[config.mk]
export PLATFORM = asap7
export DESIGN_NAME = alu_op_sel_encoder_flat
export DESIGN_NICKNAME = d
export VERILOG_FILES = /design/src/rtl/alu_op_sel_encoder_if.sv /design/src/rtl/alu_op_sel_encoder.sv /design/src/flat_wrapper.sv
export SDC_FILE = /design/constraint.sdc
export NUM_CORES = 1
export LEC_CHECK = 0
export BUFFER_PORTS_ARGS = -buffer_cell BUFx4_ASAP7_75t_R
export CORE_ASPECT_RATIO = 1.75
export CORE_UTILIZATION = 54
export CORNER = BC
export CTS_BUF_LIST = BUFx16f_ASAP7_75t_R
export DETAILED_ROUTE_END_ITERATION = 8
export PLACE_DENSITY = 0.74
export REMOVE_ABC_BUFFERS = 1
export SYNTH_ARGS = -nofsm -noshare
export SYNTH_HDL_FRONTEND = slang
export SYNTH_SLANG_ARGS = --single-unit
[constraint.sdc]
# times in ps, capacitances in fF
create_clock -name clk -period 360 [get_ports clk]
set_input_delay 72 -clock clk [delete_from_list [all_inputs] [get_ports clk]]
set_output_delay 72 -clock clk [all_outputs]
set_load 3 [all_outputs]
[src/rtl/alu_op_sel_encoder_if.sv]
// alu_op_sel_encoder_if: opcode handshake and select-pattern bundle
interface alu_op_sel_encoder_if;
    logic       op_valid;
    logic [3:0] op;
    logic       op_ready;
    logic [5:0] sel;
    logic       sel_valid;
    logic       err;
    logic [7:0] err_count;
    modport master (output op_valid, op, input op_ready, sel, sel_valid, err, err_count);
    modport slave (input op_valid, op, output op_ready, sel, sel_valid, err, err_count);
endinterface

[src/rtl/alu_op_sel_encoder.sv]
// alu_op_sel_encoder: opcode to one-cold select pattern, held then followed by an idle gap
module alu_op_sel_encoder #(
    parameter int HOLD_CYCLES = 4
) (
    input logic                 clk,
    input logic                 rst,
    alu_op_sel_encoder_if.slave bus
);
    typedef enum logic [1:0] {IDLE, HOLD, GAP} state_t;
    localparam logic [5:0] IDLE_PAT = 6'b011111;
    localparam logic [7:0] LOAD = 8'(HOLD_CYCLES - 1);
    state_t     r_state, w_next;
    logic [5:0] r_sel, w_sel;
    logic       r_sel_valid, w_sel_valid;
    logic       r_err, w_err;
    logic [7:0] r_err_count, w_err_count;
    logic [7:0] r_cnt, w_cnt;
    logic       w_legal, w_xfer;
    logic [5:0] w_enc;
    assign w_legal = bus.op[2:0] <= 3'd4;
    assign w_xfer = bus.op_valid && (r_state == IDLE);
    assign w_enc = {bus.op[3], ~(5'b10000 >> bus.op[2:0])};
    // next state, pattern, counter and error bookkeeping
    always_comb begin
        w_next = r_state;
        w_sel = r_sel;
        w_sel_valid = r_sel_valid;
        w_cnt = r_cnt;
        w_err = w_xfer && !w_legal;
        w_err_count = (w_err && r_err_count != 8'hff) ? r_err_count + 8'd1 : r_err_count;
        if (r_state == IDLE && w_xfer && w_legal) begin
            w_next = HOLD;
            w_sel = w_enc;
            w_sel_valid = 1'b1;
            w_cnt = LOAD;
        end else if (r_state == HOLD) begin
            w_next = (r_cnt == 8'd0) ? GAP : HOLD;
            w_cnt = (r_cnt == 8'd0) ? r_cnt : r_cnt - 8'd1;
            w_sel = (r_cnt == 8'd0) ? IDLE_PAT : r_sel;
            w_sel_valid = r_cnt != 8'd0;
        end else if (r_state == GAP) begin
            w_next = IDLE;
        end
    end
    // state and registered outputs
    always_ff @(posedge clk or posedge rst) begin
        if (rst) begin
            r_state <= IDLE;
            r_sel <= IDLE_PAT;
            r_sel_valid <= 1'b0;
            r_err <= 1'b0;
            r_err_count <= 8'd0;
            r_cnt <= 8'd0;
        end else begin
            r_state <= w_next;
            r_sel <= w_sel;
            r_sel_valid <= w_sel_valid;
            r_err <= w_err;
            r_err_count <= w_err_count;
            r_cnt <= w_cnt;
        end
    end
    assign bus.op_ready = r_state == IDLE;
    assign bus.sel = r_sel;
    assign bus.sel_valid = r_sel_valid;
    assign bus.err = r_err;
    assign bus.err_count = r_err_count;
endmodule

[src/flat_wrapper.sv]
// flat-port wrapper written by rule: the top's interface ports become plain ports
module alu_op_sel_encoder_flat 
#(
    parameter int HOLD_CYCLES = 4
)
  (clk, rst, bus_op_valid, bus_op, bus_op_ready, bus_sel, bus_sel_valid, bus_err, bus_err_count);
  alu_op_sel_encoder_if bus_i ();
  input logic clk;
  input logic rst;
  input wire logic [$bits(bus_i.op_valid)-1:0] bus_op_valid;
  input wire logic [$bits(bus_i.op)-1:0] bus_op;
  output wire logic [$bits(bus_i.op_ready)-1:0] bus_op_ready;
  output wire logic [$bits(bus_i.sel)-1:0] bus_sel;
  output wire logic [$bits(bus_i.sel_valid)-1:0] bus_sel_valid;
  output wire logic [$bits(bus_i.err)-1:0] bus_err;
  output wire logic [$bits(bus_i.err_count)-1:0] bus_err_count;
  assign bus_i.op_valid = bus_op_valid;
  assign bus_i.op = bus_op;
  assign bus_op_ready = bus_i.op_ready;
  assign bus_sel = bus_i.sel;
  assign bus_sel_valid = bus_i.sel_valid;
  assign bus_err = bus_i.err;
  assign bus_err_count = bus_i.err_count;
  alu_op_sel_encoder #(.HOLD_CYCLES(HOLD_CYCLES)) u_core (.clk(clk), .rst(rst), .bus(bus_i));
endmodule
# After elaboration in Yosys (flattened, before gate mapping)
# Index checks and enable logic that the tools add are counted.
[totals] wordCells=41 reg_bits=26 input_bits=7
[classes] shift=1 add_sub_neg=2 n_lt_le_gt_ge=1 bitwise_logic=1 n_eq_ne=4 n_reduce_logical=14 n_mux=12
[op_table] op="8-bit two-way mux" n=3
[op_table] op="6-bit two-way mux" n=3
[op_table] op="8-bit by 1-bit adder with 8-bit output (second input constant)" n=1
[op_table] op="8-bit zero test" n=1
[op_table] op="2-bit two-way mux" n=4
[op_table] op="8-bit != test (second input constant)" n=1
[op_table] op="8-bit nonzero test" n=1
[op_table] op="8-bit by 1-bit subtractor with 8-bit output (second input constant)" n=1
[op_table] op="1-bit logical AND" n=5
[op_table] op="5-bit inverter" n=1
[op_table] op="5-bit by 3-bit >> shifter with 5-bit output (first input constant)" n=1
[op_table] op="2-bit AND reduction" n=2
[op_table] op="2-bit nonzero test" n=2
[op_table] op="3-bit less-or-equal comparator (second input constant)" n=1
[op_table] op="3-bit nonzero test" n=1
[op_table] op="2-bit by 1-bit equality test with 1-bit output (second input constant)" n=1
[op_table] op="2-bit equality test (second input constant)" n=1
[op_table] op="2-bit zero test" n=1
[op_table] op="1-bit two-way mux" n=2
[op_table] op="2-bit by 1-bit != test with 1-bit output (second input constant)" n=1
[op_table] op="1-bit zero test" n=1

# Depth between registers and ports, before layout
# Gate-level depths: netlist of the first run.
[depth] ltp_word=6 depth_mapped=6

# Worst setup path before layout of the first run
# No wires, ideal clock.
[synth_timing] path_type="in2reg" startpoint="in bus_op_valid" endpoint="reg u_core.r_err_count[2] (netlist: u_core.bus.err_count[2])" arrival_ps=170.7 path_buffers=1 stages=5 slack_ps=173.9 cell_sequence="AND3x4 > OA211x2 > BUFx6f > AND3x1 > XNOR2x1"
[synth_between] elab_chain_len=3
[synth_rtl] element="from (decl)" line_no="flat_wrapper.sv:10" text="input wire logic [$bits(bus_i.op_valid)-1:0] bus_op_valid;"
[synth_rtl] element="1-bit logical AND" line_no="alu_op_sel_encoder.sv:21" text="assign w_xfer = bus.op_valid && (r_state == IDLE);"
[synth_rtl] element="1-bit logical AND" line_no="alu_op_sel_encoder.sv:29" text="w_err = w_xfer && !w_legal;"
[synth_rtl] element="1-bit logical AND" line_no="alu_op_sel_encoder.sv:30" text="w_err_count = (w_err && r_err_count != 8'hff) ? r_err_count + 8'd1 : r_err_count;"
[synth_rtl] element="to (signal assigned)" line_no="alu_op_sel_encoder.sv:59" text="r_err_count <= w_err_count;"
[synth_rtl] element="to (decl)" line_no="alu_op_sel_encoder.sv:16" text="logic [7:0] r_err_count, w_err_count;"
# Every way passes these cells.
# A chain may end at the register's enable or synchronous reset.

# Final worst setup path of the first run
[layout_timing] startpoint="reg u_core.r_cnt[0]" endpoint="reg u_core.r_cnt[5]"
[layout_between] elab_chain_len=4 elab_cells_between_ends=7
[layout_rtl] element="from (decl)" line_no="alu_op_sel_encoder.sv:17" text="logic [7:0] r_cnt, w_cnt;"
[layout_rtl] element="from (signal assigned)" line_no="alu_op_sel_encoder.sv:60" text="r_cnt <= w_cnt;"
[layout_rtl] element="8-bit by 1-bit subtractor with 8-bit output" line_no="alu_op_sel_encoder.sv:38" text="w_cnt = (r_cnt == 8'd0) ? r_cnt : r_cnt - 8'd1;"
[layout_rtl] element="8-bit two-way mux" line_no="alu_op_sel_encoder.sv:38"
[layout_rtl] element="8-bit two-way mux" line_no="alu_op_sel_encoder.sv:36" text="end else if (r_state == HOLD) begin"
[layout_rtl] element="8-bit two-way mux" line_no="alu_op_sel_encoder.sv:31" text="if (r_state == IDLE && w_xfer && w_legal) begin"
# Parallel ways exist; a longest one is shown, timed or not. The select of a mux whose other input is x is not followed.

==> flow_results.org, run 1 <==
** Run status
- Run status :: finished, final reports clean

** Route
- In the detailed route, the total length drawn on M3 is between 200 and 250 um.
- Per-cell via count in the routed design :: roughly 5.7
- The first detailed-routing pass ran for 3 iterations.
- The detail route stage leaves a number of antenna-violating nets equal to 0.
- Dividing the detail-routed wire length by the instance count gives ~1.6 um.
- For this block, the initial DRC count from the detailed router was between 40 and 50.
- M2 Wirelength :: roughly 110 um
- Sum of routed wire length over all layers :: between 300 and 400 um
- Total vias in the final route :: around 1400
- Post-route DRC :: 0
- In the detailed route, the total length drawn on M4 is approximately 19 um.

** Finish
- The finished cells cover approximately 26 sq um.
- Total of fill cells in the finished design :: 190
- The number of antenna diodes in the final layout is 0.
- Post-synthesis to final-layout area growth :: 27.7%
- Final #Nets :: 191
- Register area :: approximately 10 sq um
- In the final layout, the multi-input gates occupy ~8.5 sq um.
- Ratio of cells with drive above 1 in the final layout :: about 28%

** Min path
- The worst hold path begins at u_core.bus.sel[1]$_DFFE_PP1P_.
- Worst hold path endpoint :: u_core.bus.sel[1]$_DFFE_PP1P_
- Count of cells along the worst hold path :: 1
- The path class of the tightest hold or removal check is flop to flop.

** Yosys
- Of the total synthesized cell area, the portion taken by full adders, half adders and majority gates is 0%.
- In the synthesized netlist, the number of instances is ~140.
- For this run, asynchronously set or reset flops after synthesis account for between 90% and 100%.
- Combinational family with the most area after synthesis :: simple AND/OR/NAND/NOR gates
- Top cells by area in the synthesized netlist :: DFFASRHQNx1_ASAP7_75t_R 49%, INVx1_ASAP7_75t_R 6.5%, AO21x1_ASAP7_75t_R 3.4%, AND2x2_ASAP7_75t_R 3.0%, AND3x1_ASAP7_75t_R 2.6%
- Seq/Total Area, Yosys :: 48.6%
- Synthesis warning total :: 1
- The synthesized netlist devotes about 18% of its cell area to compound gates.
- Summed over all instances, the cell type with the most area after synthesis is DFFASRHQNx1_ASAP7_75t_R.
- In this run, distinct cell masters in the synthesized netlist total 31.
- A synthesized cell averages about 0.15 sq um.
- Top_reg_cell synth :: DFFASRHQNx1_ASAP7_75t_R
- Synthesis inferred 26 register bits.
- Summing the areas of all and, or, nand and nor instances in the mapped netlist gives 20.2% of the synthesized area.
- After synthesis the cells add up to between 20 and 25 sq um.
- Fraction of post-synthesis cell area in the top cell type by area :: 48.6%
- Top cells by instance count after synthesis :: 30 x INVx1_ASAP7_75t_R, 26 x DFFASRHQNx1_ASAP7_75t_R, 8 x AO21x1_ASAP7_75t_R
- Most frequently used cell type in the post-synthesis netlist :: INVx1_ASAP7_75t_R
- XOR/XNOR Fraction of Synth Area :: approximately 3.2%

** Die
- Once the floorplan was initialized, standard cells occupied between 50% and 60% of the core.
- Die Wd :: 6.63 um
- Num ports :: 24
- The floorplan step defined a die boundary enclosing approximately 67 sq um.
- Core Footprint :: 35.9 sq um
- Row generation in the floorplan step produced 29 rows.
- Overall die height :: about 10 um

** Clock network
- Post-CTS timing repair inserted 0 buffers for setup.
- Counting along the longest clock path gives a buffer depth of 2.
- Clock input transition at the sequential cells of the worst setup and hold paths :: ~9.3 ps
- Buffer type at the clock tree root :: BUFx16f_ASAP7_75t_R
- Hold repair after CTS inserted 0 buffers.
- Clock insertion delay at the later pin of the skew report :: 29 ps
- TritonCTS created 3 clock buffers.
- The clock drives 26 sinks.
- In this run, post-CTS repair resized a total of 0 instances.
- Clock tree from TritonCTS :: built
- CTS built an H-tree with a depth of 1.

** Timing
- Setup violations remaining at the end of the flow were counted as 0.
- Relative slew slack :: 65.2%
- In the finished design, the share of the clock period the worst path needs comes to 66.1%.
- Timing would allow up to roughly 4.2 GHz.
- RSZ-0062 raised after global routing :: false
- Max Clock Skew :: 1.48 ps
- Total Negative Setup Slacks :: 0 ps
- The count of endpoints failing hold in the final timing report was 0.
- Pins over their slew limit :: 0
- For the finished layout, the period the worst path requires is about 240 ps.
- Slew @ Worst Pin :: around 110 ps

** Pwr
- The design draws just over 0.2 mW.
- Static Leak :: around 16 nW
- Pwr per Cell Area :: 7970 nW/um^2
- Worst voltage drop across the vdd grid :: between 0.006 and 0.007 V

** Global route
- Global-route wire length before repair :: 633 um
- Global routing used under 10% of the available tracks.
- Maximum number of pins on one net before global-route repair :: 17
- Total grt overflow :: 0
- The number of global-route vias before repair is between 1000 and 1500.

** Setup path
- R2R Setup Slk :: 122 ps
- Worst Path Class, Setup :: flop to flop
- Max Fanout on Critical Path :: 12
- Worst reg2reg startpoint :: u_core.r_cnt[0]$_DFFE_PP0P_
- Setup crit end kind :: flop
- Cell count of the worst reg-to-reg path :: 4
- Crit path launch type :: flop
- The worst register-to-register path ends at u_core.r_cnt[5]$_DFFE_PP0P_.
- Worst path arrival time :: 252 ps
- Data on the critical path is required at its endpoint by 375 ps.

** Placement
- Post-placement cell area :: 24.9 sq um
- The wire-length estimate of the detail-placed layout is approximately 300 um.
- Count of input and output buffers :: 23
- At the end of routability-driven placement, the weighted congestion stood at between 0.5 and 0.6.

** Run
- Reported max-cap violation count :: 0
## state kept, by name, indices dropped and copies added, names as in the netlist
signal	flops
u_core.bus.err_count	8
u_core.bus.sel_valid	1
u_core.r_state	2
u_core.bus.err	1
u_core.r_cnt	8
u_core.bus.sel	6
## area by class of cell
type                       instances  area share, %
tie                               26           4.39
multi-input combinational         73           32.7
clock buffer                       3           3.71
sequential                        26           38.0
clock inverter                     1          0.225
tap                               58           6.52
inverter                          30           5.06
timing repair buffer              24           9.39
## critical path, stage by stage, from the launching register on
cell and delay (ps):
DFFASRHQNx1_ASAP7_75t_R 62, AND4x2_ASAP7_75t_R 35, AOI211x1_ASAP7_75t_R 55, NOR2x1_ASAP7_75t_R 39
AO221x2_ASAP7_75t_R 31
## layer usage
layer | share of wire, % | vias to the layer above | GRT usage, %
M4 | 5.0 | 20 | 2.06
M5 | 3.7 | 0 | 2.33
M7 | 0 | - | 0
M1 | - | 515 | -
M3 | 61 | 57 | 18.8
M2 | 30 | 773 | 12.8
M6 | 0 | 0 | 0
## how the worst max path moves through the flow
stage	start	to	cells past startpoint
floorplan	u_core.r_cnt[0]$_DFFE_PP0P_	u_core.r_cnt[5]$_DFFE_PP0P_	4
global route	u_core.r_cnt[0]$_DFFE_PP0P_	u_core.r_cnt[5]$_DFFE_PP0P_	4
detailed placement	u_core.r_cnt[0]$_DFFE_PP0P_	u_core.r_cnt[5]$_DFFE_PP0P_	4
CTS	u_core.r_cnt[0]$_DFFE_PP0P_	u_core.r_cnt[5]$_DFFE_PP0P_	4
finish	u_core.r_cnt[0]$_DFFE_PP0P_	u_core.r_cnt[5]$_DFFE_PP0P_	4
global placement	u_core.r_cnt[0]$_DFFE_PP0P_	u_core.r_cnt[5]$_DFFE_PP0P_	4
## cell usage in the layout, fill, tap and decap left out, drive strengths merged
cell type   n
AND2        8
AND3        8
AND4        2
AND5        1
AO21        9
AO22        1
AO221       1
AO32        1
AOI21       4
AOI211      3
AOI22       3
BUF        27
DFFASRHQN  26
INV        31
NAND2       6
NAND3       2
NOR2        3
OA21        2
OA211       1
OA33        2
OAI21       4
OR3         4
OR4         3
OR5         1
TIEHI      26
XNOR2       4
## metrics by stage
step | setup WS, ps | hold WS [ps] | utilization, % | cells
after CTS | 124 | 39.0 | 72.1 | 241
after global placement | 130 | 38.6 | 69.3 | 237
final | 122 | 39.3 | 72.1 | 241
after global routing | 114 | 40.6 | 72.1 | 241
after detailed placement | 127 | 38.8 | 69.3 | 237
after floorplan | 141 | 37.1 | - | 155
## power by group
group / internal, mW / total, mW / switching, mW
registers: 0.0799 / 0.0799 / 0
logic: 0.00280 / 0.00988 / 0.00707
clock network: 0.0771 / 0.117 / 0.0397
## logic make-up (layout without fill, tap and decap cells)
logic type | after synthesis | count (layout)
and+or+nand+nor | 38 | 38
buffers and inverters | 35 | 58
AOI/OAI and AO/OA | 31 | 31
DFF | 26 | 26
xor gates and xnor gates | 4 | 4
other | 1 | 26
(Power assumes the default switching activity.)
==> run 2, diff against run 1 <==
--- a/config.mk
+++ b/config.mk
@@ -7,11 +7,11 @@
 export LEC_CHECK = 0
 export BUFFER_PORTS_ARGS = -buffer_cell BUFx4_ASAP7_75t_R
 export CORE_ASPECT_RATIO = 1.75
-export CORE_UTILIZATION = 54
+export CORE_UTILIZATION = 51
 export CORNER = BC
 export CTS_BUF_LIST = BUFx16f_ASAP7_75t_R
 export DETAILED_ROUTE_END_ITERATION = 8
-export PLACE_DENSITY = 0.74
+export PLACE_DENSITY = 0.73
 export REMOVE_ABC_BUFFERS = 1
 export SYNTH_ARGS = -nofsm -noshare
 export SYNTH_HDL_FRONTEND = slang
==> constraint.sdc (replaced) <==
# times in ps, capacitances in fF
create_clock -name clk -period 210 [get_ports clk]
set_input_delay 42 -clock clk [delete_from_list [all_inputs] [get_ports clk]]
set_output_delay 42 -clock clk [all_outputs]
set_load 3 [all_outputs]
==> flow_results.org, run 2 (same netlist as run 1, synthesis figures left out) <==
** Run status
- The flow ran to the end, and the final reports show no timing, DRC or antenna violations.

** Die
- Overall die height :: between 10 and 15 um
- Initial cell density of the core :: a little over half
- Floorplan die area :: between 70 and 80 sq um
- Num ports :: 24
- The floorplan has 30 rows.
- From left edge to right edge, the die measures between 6 and 7 um.
- The total area inside the core boundary comes to 38.1 sq um.

** Global route
- Global routing consumed, on the M3 layer, approximately 16% of the routing resources.
- In the global route stage, overall resource usage came out at under 10%.
- Global routing used ~1.9% of the available M4 tracks.
- Entering global routing, the biggest net connects 16 pins.
- The first global-routing pass estimated around 630 um of wire.
- The number of global-route vias before repair was ~1400.
- Layer carrying the most global-route usage :: M3
- Global routing used a little over an eighth of the available M2 tracks.
- Total grt overflow :: 0

** Clock network
- Hold-fix buffer count after cts :: 0
- Buffer type at the clock tree root :: BUFx16f_ASAP7_75t_R
- Maximum number of buffers from clock root to sink :: 2
- Clock input transition at the sequential cells of the worst setup and hold paths :: just over 9 ps
- H-Tree Depth :: 1
- TritonCTS built the clock tree.
- Post-CTS setup-driven buffer insertion count :: 0
- Clock sink total :: 26
- The number of clock buffers added by TritonCTS is 3.
- Clock insertion delay at the later pin of the skew report :: 29 ps
- Quantity of gates resized following cts :: 0

** Placement
- In this run the cell area measured after placement is around 26 sq um.
- Timing analysis after detailed placement gives a worst setup slack of ~34 ps.
- Final GP Congestion :: approximately 0.56
- Cell count after placement :: about 250
- The HPWL after detailed placement is roughly 300 um.
- Count of input and output buffers :: 23

** Setup path
- At the worst endpoint, the arrival time is roughly 140 ps.
- STA puts the critical path data required time at 168 ps.
- STA classifies the critical path endpoint as an output pin.
- By startpoint and endpoint, the worst setup path is classified as flop to output pin.
- Max Fanout on Critical Path :: 5
- Crit path launch type :: flop

** Finish
- Number of standard cells in the final layout excluding fillers :: 251
- Register area :: 9.86 sq um
- Once layout is done, the placed cells without fillers occupy 26.7 sq um.
- Compared with the post-synthesis result, the final layout area differs by 31.5%.
- Final #Nets :: just under 200
- Multi-input logic area :: approximately 8.5 sq um
- Most common cell after layout, fill and taps aside :: INVx1_ASAP7_75t_R
- Highest-count cells in the layout ignoring fill and taps :: 30 x INVx1_ASAP7_75t_R, 26 x DFFASRHQNx1_ASAP7_75t_R, 26 x TIEHIx1_ASAP7_75t_R
- The repair_antennas step left the layout with diodes totalling 0.
- After filler insertion, the fill cell instance count of the layout stands at approximately 200.
- Of the cells placed in the final design, the portion with a size suffix greater than 1 is around 31%.

** Route
- Average routed wire per standard cell :: 1.44 um
- Detailed-router iteration count before antenna repair :: 2
- Post-route DRC :: 0
- For this block, the via count after detailed routing is 1366.
- In this run the remaining antenna-violating nets after routing total 0.
- After the first detailed-routing iteration, the DRC count stood at 38.
- Sum of routed wire length over all layers :: 361 um
- In the routed layout, each cell is associated on average with a via count of 5.44.

** Min path
- Path class of the lowest-slack min-delay path :: primary input to flop

** Timing
- Final clock period utilization by the worst path :: 87.4%
- Measured against its own limit, the worst slew margin works out to between 70% and 80%.
- Pins over their slew limit :: 0
- RSZ-0062 raised after global routing :: false
- Final number of setup-violating endpoints :: 0
- Post-layout worst setup margin :: 26.5 ps
- Between clock sinks in the finished design, the worst skew comes to ~1.3 ps.
- The smallest clock period supported by the final layout is computed as roughly 180 ps.
- The count of endpoints failing hold in the final timing report was 0.
- Slew @ Worst Pin :: between 90 and 100 ps
- Fmax :: 5.45 GHz

** Run
- The tool flagged a number of max-cap violations equal to 0.

** Pwr
- Static Leak :: about 17 nW
- Pwr per Cell Area :: 13300 nW/um^2
- Across the VDD grid, the largest voltage drop is 0.0120 V.
[run 2: changes by cell type in the layout (fill, tap and decap cells not counted), sizes merged]
| cell | before | now |
|---|---|---|
| BUF | 27 | 35 |
[run 2: critical path: stages, from the launching register on]
cell and delay, ps:
DFFASRHQNx1_ASAP7_75t_R 54, BUFx3_ASAP7_75t_R 23, AND2x2_ASAP7_75t_R 15, BUFx4_ASAP7_75t_R 20
[run 2: metrics by stage]
stage	setup TNS (ps)	utilization, %	hold WS, ps	power [mW]
3_3_place_gp	0	67.4	38.2	0.157
5_1_grt	0	70.2	28.3	0.363
6_report	0	70.2	28.2	0.356
4_1_cts	0	70.2	28.0	0.357
3_5_place_dp	0	67.4	38.8	0.157
2_1_floorplan	-13.8	-	37.1	0.149
[run 2: path summary, 6_finish.rpt]
check	start	endpoint	slack [ps]	depth (start not counted)
setup reg to reg	u_core.r_cnt[1]$_DFFE_PP0P_	u_core.r_cnt[5]$_DFFE_PP0P_	31	5
max in group asynchronous	rst	u_core.r_state[0]$_DFFE_PP0P_	118	3
min in group asynchronous	rst	u_core.bus.err_count[4]$_DFFE_PP0P_	38	2
hold reg to reg	u_core.bus.sel[2]$_DFFE_PP1P_	u_core.bus.sel[2]$_DFFE_PP1P_	39	1
hold / removal	bus_op[0]	u_core.bus.sel[1]$_DFFE_PP1P_	28	2
setup / recovery	u_core.r_state[1]$_DFFE_PP0P_	bus_op_ready	27	3
[run 2: power by group]
group          total (mW)  internal (mW)  switching [mW]
sequential          0.137          0.137               0
combinational      0.0172        0.00527          0.0120
clock               0.202          0.133          0.0686
total               0.356          0.275          0.0806
[run 2: area by class of cell]
type	count	share of cell area [%]
clock buffer	3	3.60
timing repair buffer	32	11.7
multi-input combinational	73	31.7
inverter	30	4.92
sequential	26	36.9
tap	60	6.55
tie	26	4.26
clock inverter	1	0.273
[run 2: metal layers]
layer / wire (um) / part of all wire (%)
M6: 0 / 0
M2: 113 / 31
M4: 24 / 6.6
M3: 213 / 59
M7: 0 / 0
M5: 10 / 2.8
==> run 3, diff against run 2 <==
--- a/config.mk
+++ b/config.mk
@@ -7,6 +7,7 @@
 export LEC_CHECK = 0
 export BUFFER_PORTS_ARGS = -buffer_cell BUFx4_ASAP7_75t_R
 export CORE_ASPECT_RATIO = 1.75
+export CORE_MARGIN = 2
 export CORE_UTILIZATION = 51
 export CORNER = BC
 export CTS_BUF_LIST = BUFx16f_ASAP7_75t_R
==> flow_results.org, run 3 (same netlist as run 1, synthesis figures left out) <==
** Timing
- The worst pin sits at a relative slew slack of 71.1%.
- For the final database, setup skew stands at between 1 and 1.5 ps.
- Slew @ Worst Pin :: about 92 ps
- The count of endpoints failing hold in the final timing report is 0.
- Final number of setup-violating endpoints :: 0
- The max-slew violation count came to 0.
- RSZ-0062 raised after global routing :: false
- The routed design could run at a clock period as short as ~180 ps.
- The worst path uses between 80% and 90% of the clock period.
- Fmax :: 5.44 GHz

** Route
- DR iter-0 viols :: 50
- M4 routed WL :: 31 um
- Sum of routed wire length over all layers :: 366 um
- In this run the remaining antenna-violating nets after routing total 0.
- Average routed wire per standard cell :: 1.46 um
- In the routed layout, each cell is associated on average with a via count of 5.45.
- Summing over every cut layer, the via total after detailed routing is ~1400.
- For this block, wires on M2 add up to approximately 120 um.
- Detailed-router iteration count before antenna repair :: 3
- After detailed routing, the number of remaining DRC violations is 0.
- M3 wire length :: 196 um

** Finish
- Ratio of cells with drive above 1 in the final layout :: 30.9%
- After the last flow step, the layout net total stands at 199.
- Number of standard cells in the final layout excluding fillers :: 251
- Highest-count cells in the layout ignoring fill and taps :: 30 x INVx1_ASAP7_75t_R, 26 x DFFASRHQNx1_ASAP7_75t_R, 26 x TIEHIx1_ASAP7_75t_R
- Cells fill a little over two thirds of the core in the end.
- Post-synthesis to final-layout area growth :: 31.5%
- Final instance area :: between 20 and 30 sq um
- The number of antenna diodes in the final layout is 0.
- The library cell used most frequently in the layout, excluding fill and tap cells, is INVx1_ASAP7_75t_R.

** Die
- Overall die height :: 12.3 um
- Die Wd :: roughly 8.8 um
- Floorplan die area :: about 110 sq um
- Num ports :: 24
- Row generation in the floorplan step produced 30 rows.
- Initial cell density of the core :: 53.3%
- Core Footprint :: about 38 sq um

** Min path
- Path class of the lowest-slack min-delay path :: primary input to flop
- Count of cells along the worst hold path :: 2

** Setup path
- Slowest cell on crit path :: DFFASRHQNx1_ASAP7_75t_R
- Cell count of the worst reg-to-reg path :: 5
- Delay of the slowest cell on the worst path :: ~54 ps
- Required time at the endpoint of the critical path :: between 150 and 200 ps
- Count of cell instances traversed by the critical path :: 3
- The worst setup path is captured at an output pin.
- The kind of cell with the highest combined delay along the critical path is flip-flops.
- Worst Path Class, Setup :: flop to output pin
- Critical path buffers and inverters :: 2
- At the worst endpoint, the arrival time is 142 ps.
- Along the worst path, the maximum fanout reaches 5.
- The critical path goes through BUFx3 -> AND2x2 -> BUFx4.
- Crit path launch type :: flop

** Clock network
- Clock input transition at the sequential cells of the worst setup and hold paths :: between 9 and 10 ps
- Clock sink total :: 26
- The number of clock buffers added by TritonCTS is 3.
- Hold-fix buffer count after cts :: 0
- The later pin in the worst-skew pair is clocked with a latency of just under 30 ps.
- TritonCTS built the clock tree.
- Buffer type at the clock tree root :: BUFx16f_ASAP7_75t_R
- Maximum number of buffers from clock root to sink :: 2
- In this run the number of H-tree levels came out at 1.
- Post-CTS setup-driven buffer insertion count :: 0
- Quantity of gates resized following cts :: 0

** Pwr
- Across the VDD grid, the largest voltage drop is approximately 0.0069 V.
- For this design the static power due to leakage is around 17 nW.
- Pwr per Cell Area :: between 10000 and 15000 nW/um^2

** Placement
- Once placement completed, the tool counted placed cells totaling between 200 and 250.
- Final GP Congestion :: 0.563
- Count of input and output buffers :: 23
- The HPWL after detailed placement is between 300 and 400 um.
- In this run the cell area measured after placement is between 20 and 30 sq um.

** Run status
- The run finished with clean final reports.

** Run
- Reported max-cap violation count :: 0

** Global route
- Vias in the first global route :: between 1000 and 1500
- Total grt overflow :: 0
- The first global-routing pass estimated between 600 and 700 um of wire.
- Entering global routing, the biggest net connects 15 pins.
- For this run, the total global-route usage over all layers was measured as under 10%.
==> run 3: worst paths after layout <==
path | startpoint | end | slack [ps]
max | u_core.r_state[1]$_DFFE_PP0P_ | bus_op_ready | 26
min | bus_op[0] | u_core.bus.sel[1]$_DFFE_PP1P_ | 27
max reg2reg | u_core.r_cnt[1]$_DFFE_PP0P_ | u_core.r_cnt[5]$_DFFE_PP0P_ | 32
min reg2reg | u_core.bus.sel[1]$_DFFE_PP1P_ | u_core.bus.sel[1]$_DFFE_PP1P_ | 39
max in group asynchronous | rst | u_core.bus.err_count[5]$_DFFE_PP0P_ | 121
min in group asynchronous | rst | u_core.r_state[0]$_DFFE_PP0P_ | 37
==> run 3: power breakdown <==
group | total, mW | internal, mW | switching, mW
logic | 0.0173 | 0.00527 | 0.0120
clock network | 0.201 | 0.132 | 0.0687
registers | 0.137 | 0.137 | 0
==> run 3: final cells by class <==
type	instances	area, sq um
clock buffer	3	0.962
clock inverter	1	0.0583
fill	204	11.4
inverter	30	1.31
multi-input combinational	73	8.47
sequential	26	9.86
tap	60	1.75
tie	26	1.14
timing repair buffer	32	3.13
==> run 3: metrics by stage <==
step	hold slack [ps]	power, mW	setup WS [ps]	TNS (ps)
floorplan	37.1	0.149	-9.08	-13.8
global placement	38.3	0.157	35.1	0
detailed placement	39.2	0.157	33.9	0
CTS	27.3	0.356	25.8	0
global route	27.0	0.364	21.6	0
finish	27.3	0.355	26.1	0
==> run 3: layer usage <==
metal / global-route usage [%] / part of all wire (%) / vias up
M7: 0 / 0 / -
M6: 0 / 0 / 0
M5: 1.77 / 4.4 / 0
M4: 2.10 / 8.5 / 16
M3: 9.27 / 54 / 65
M2: 8.37 / 33 / 755
M1: - / - / 531
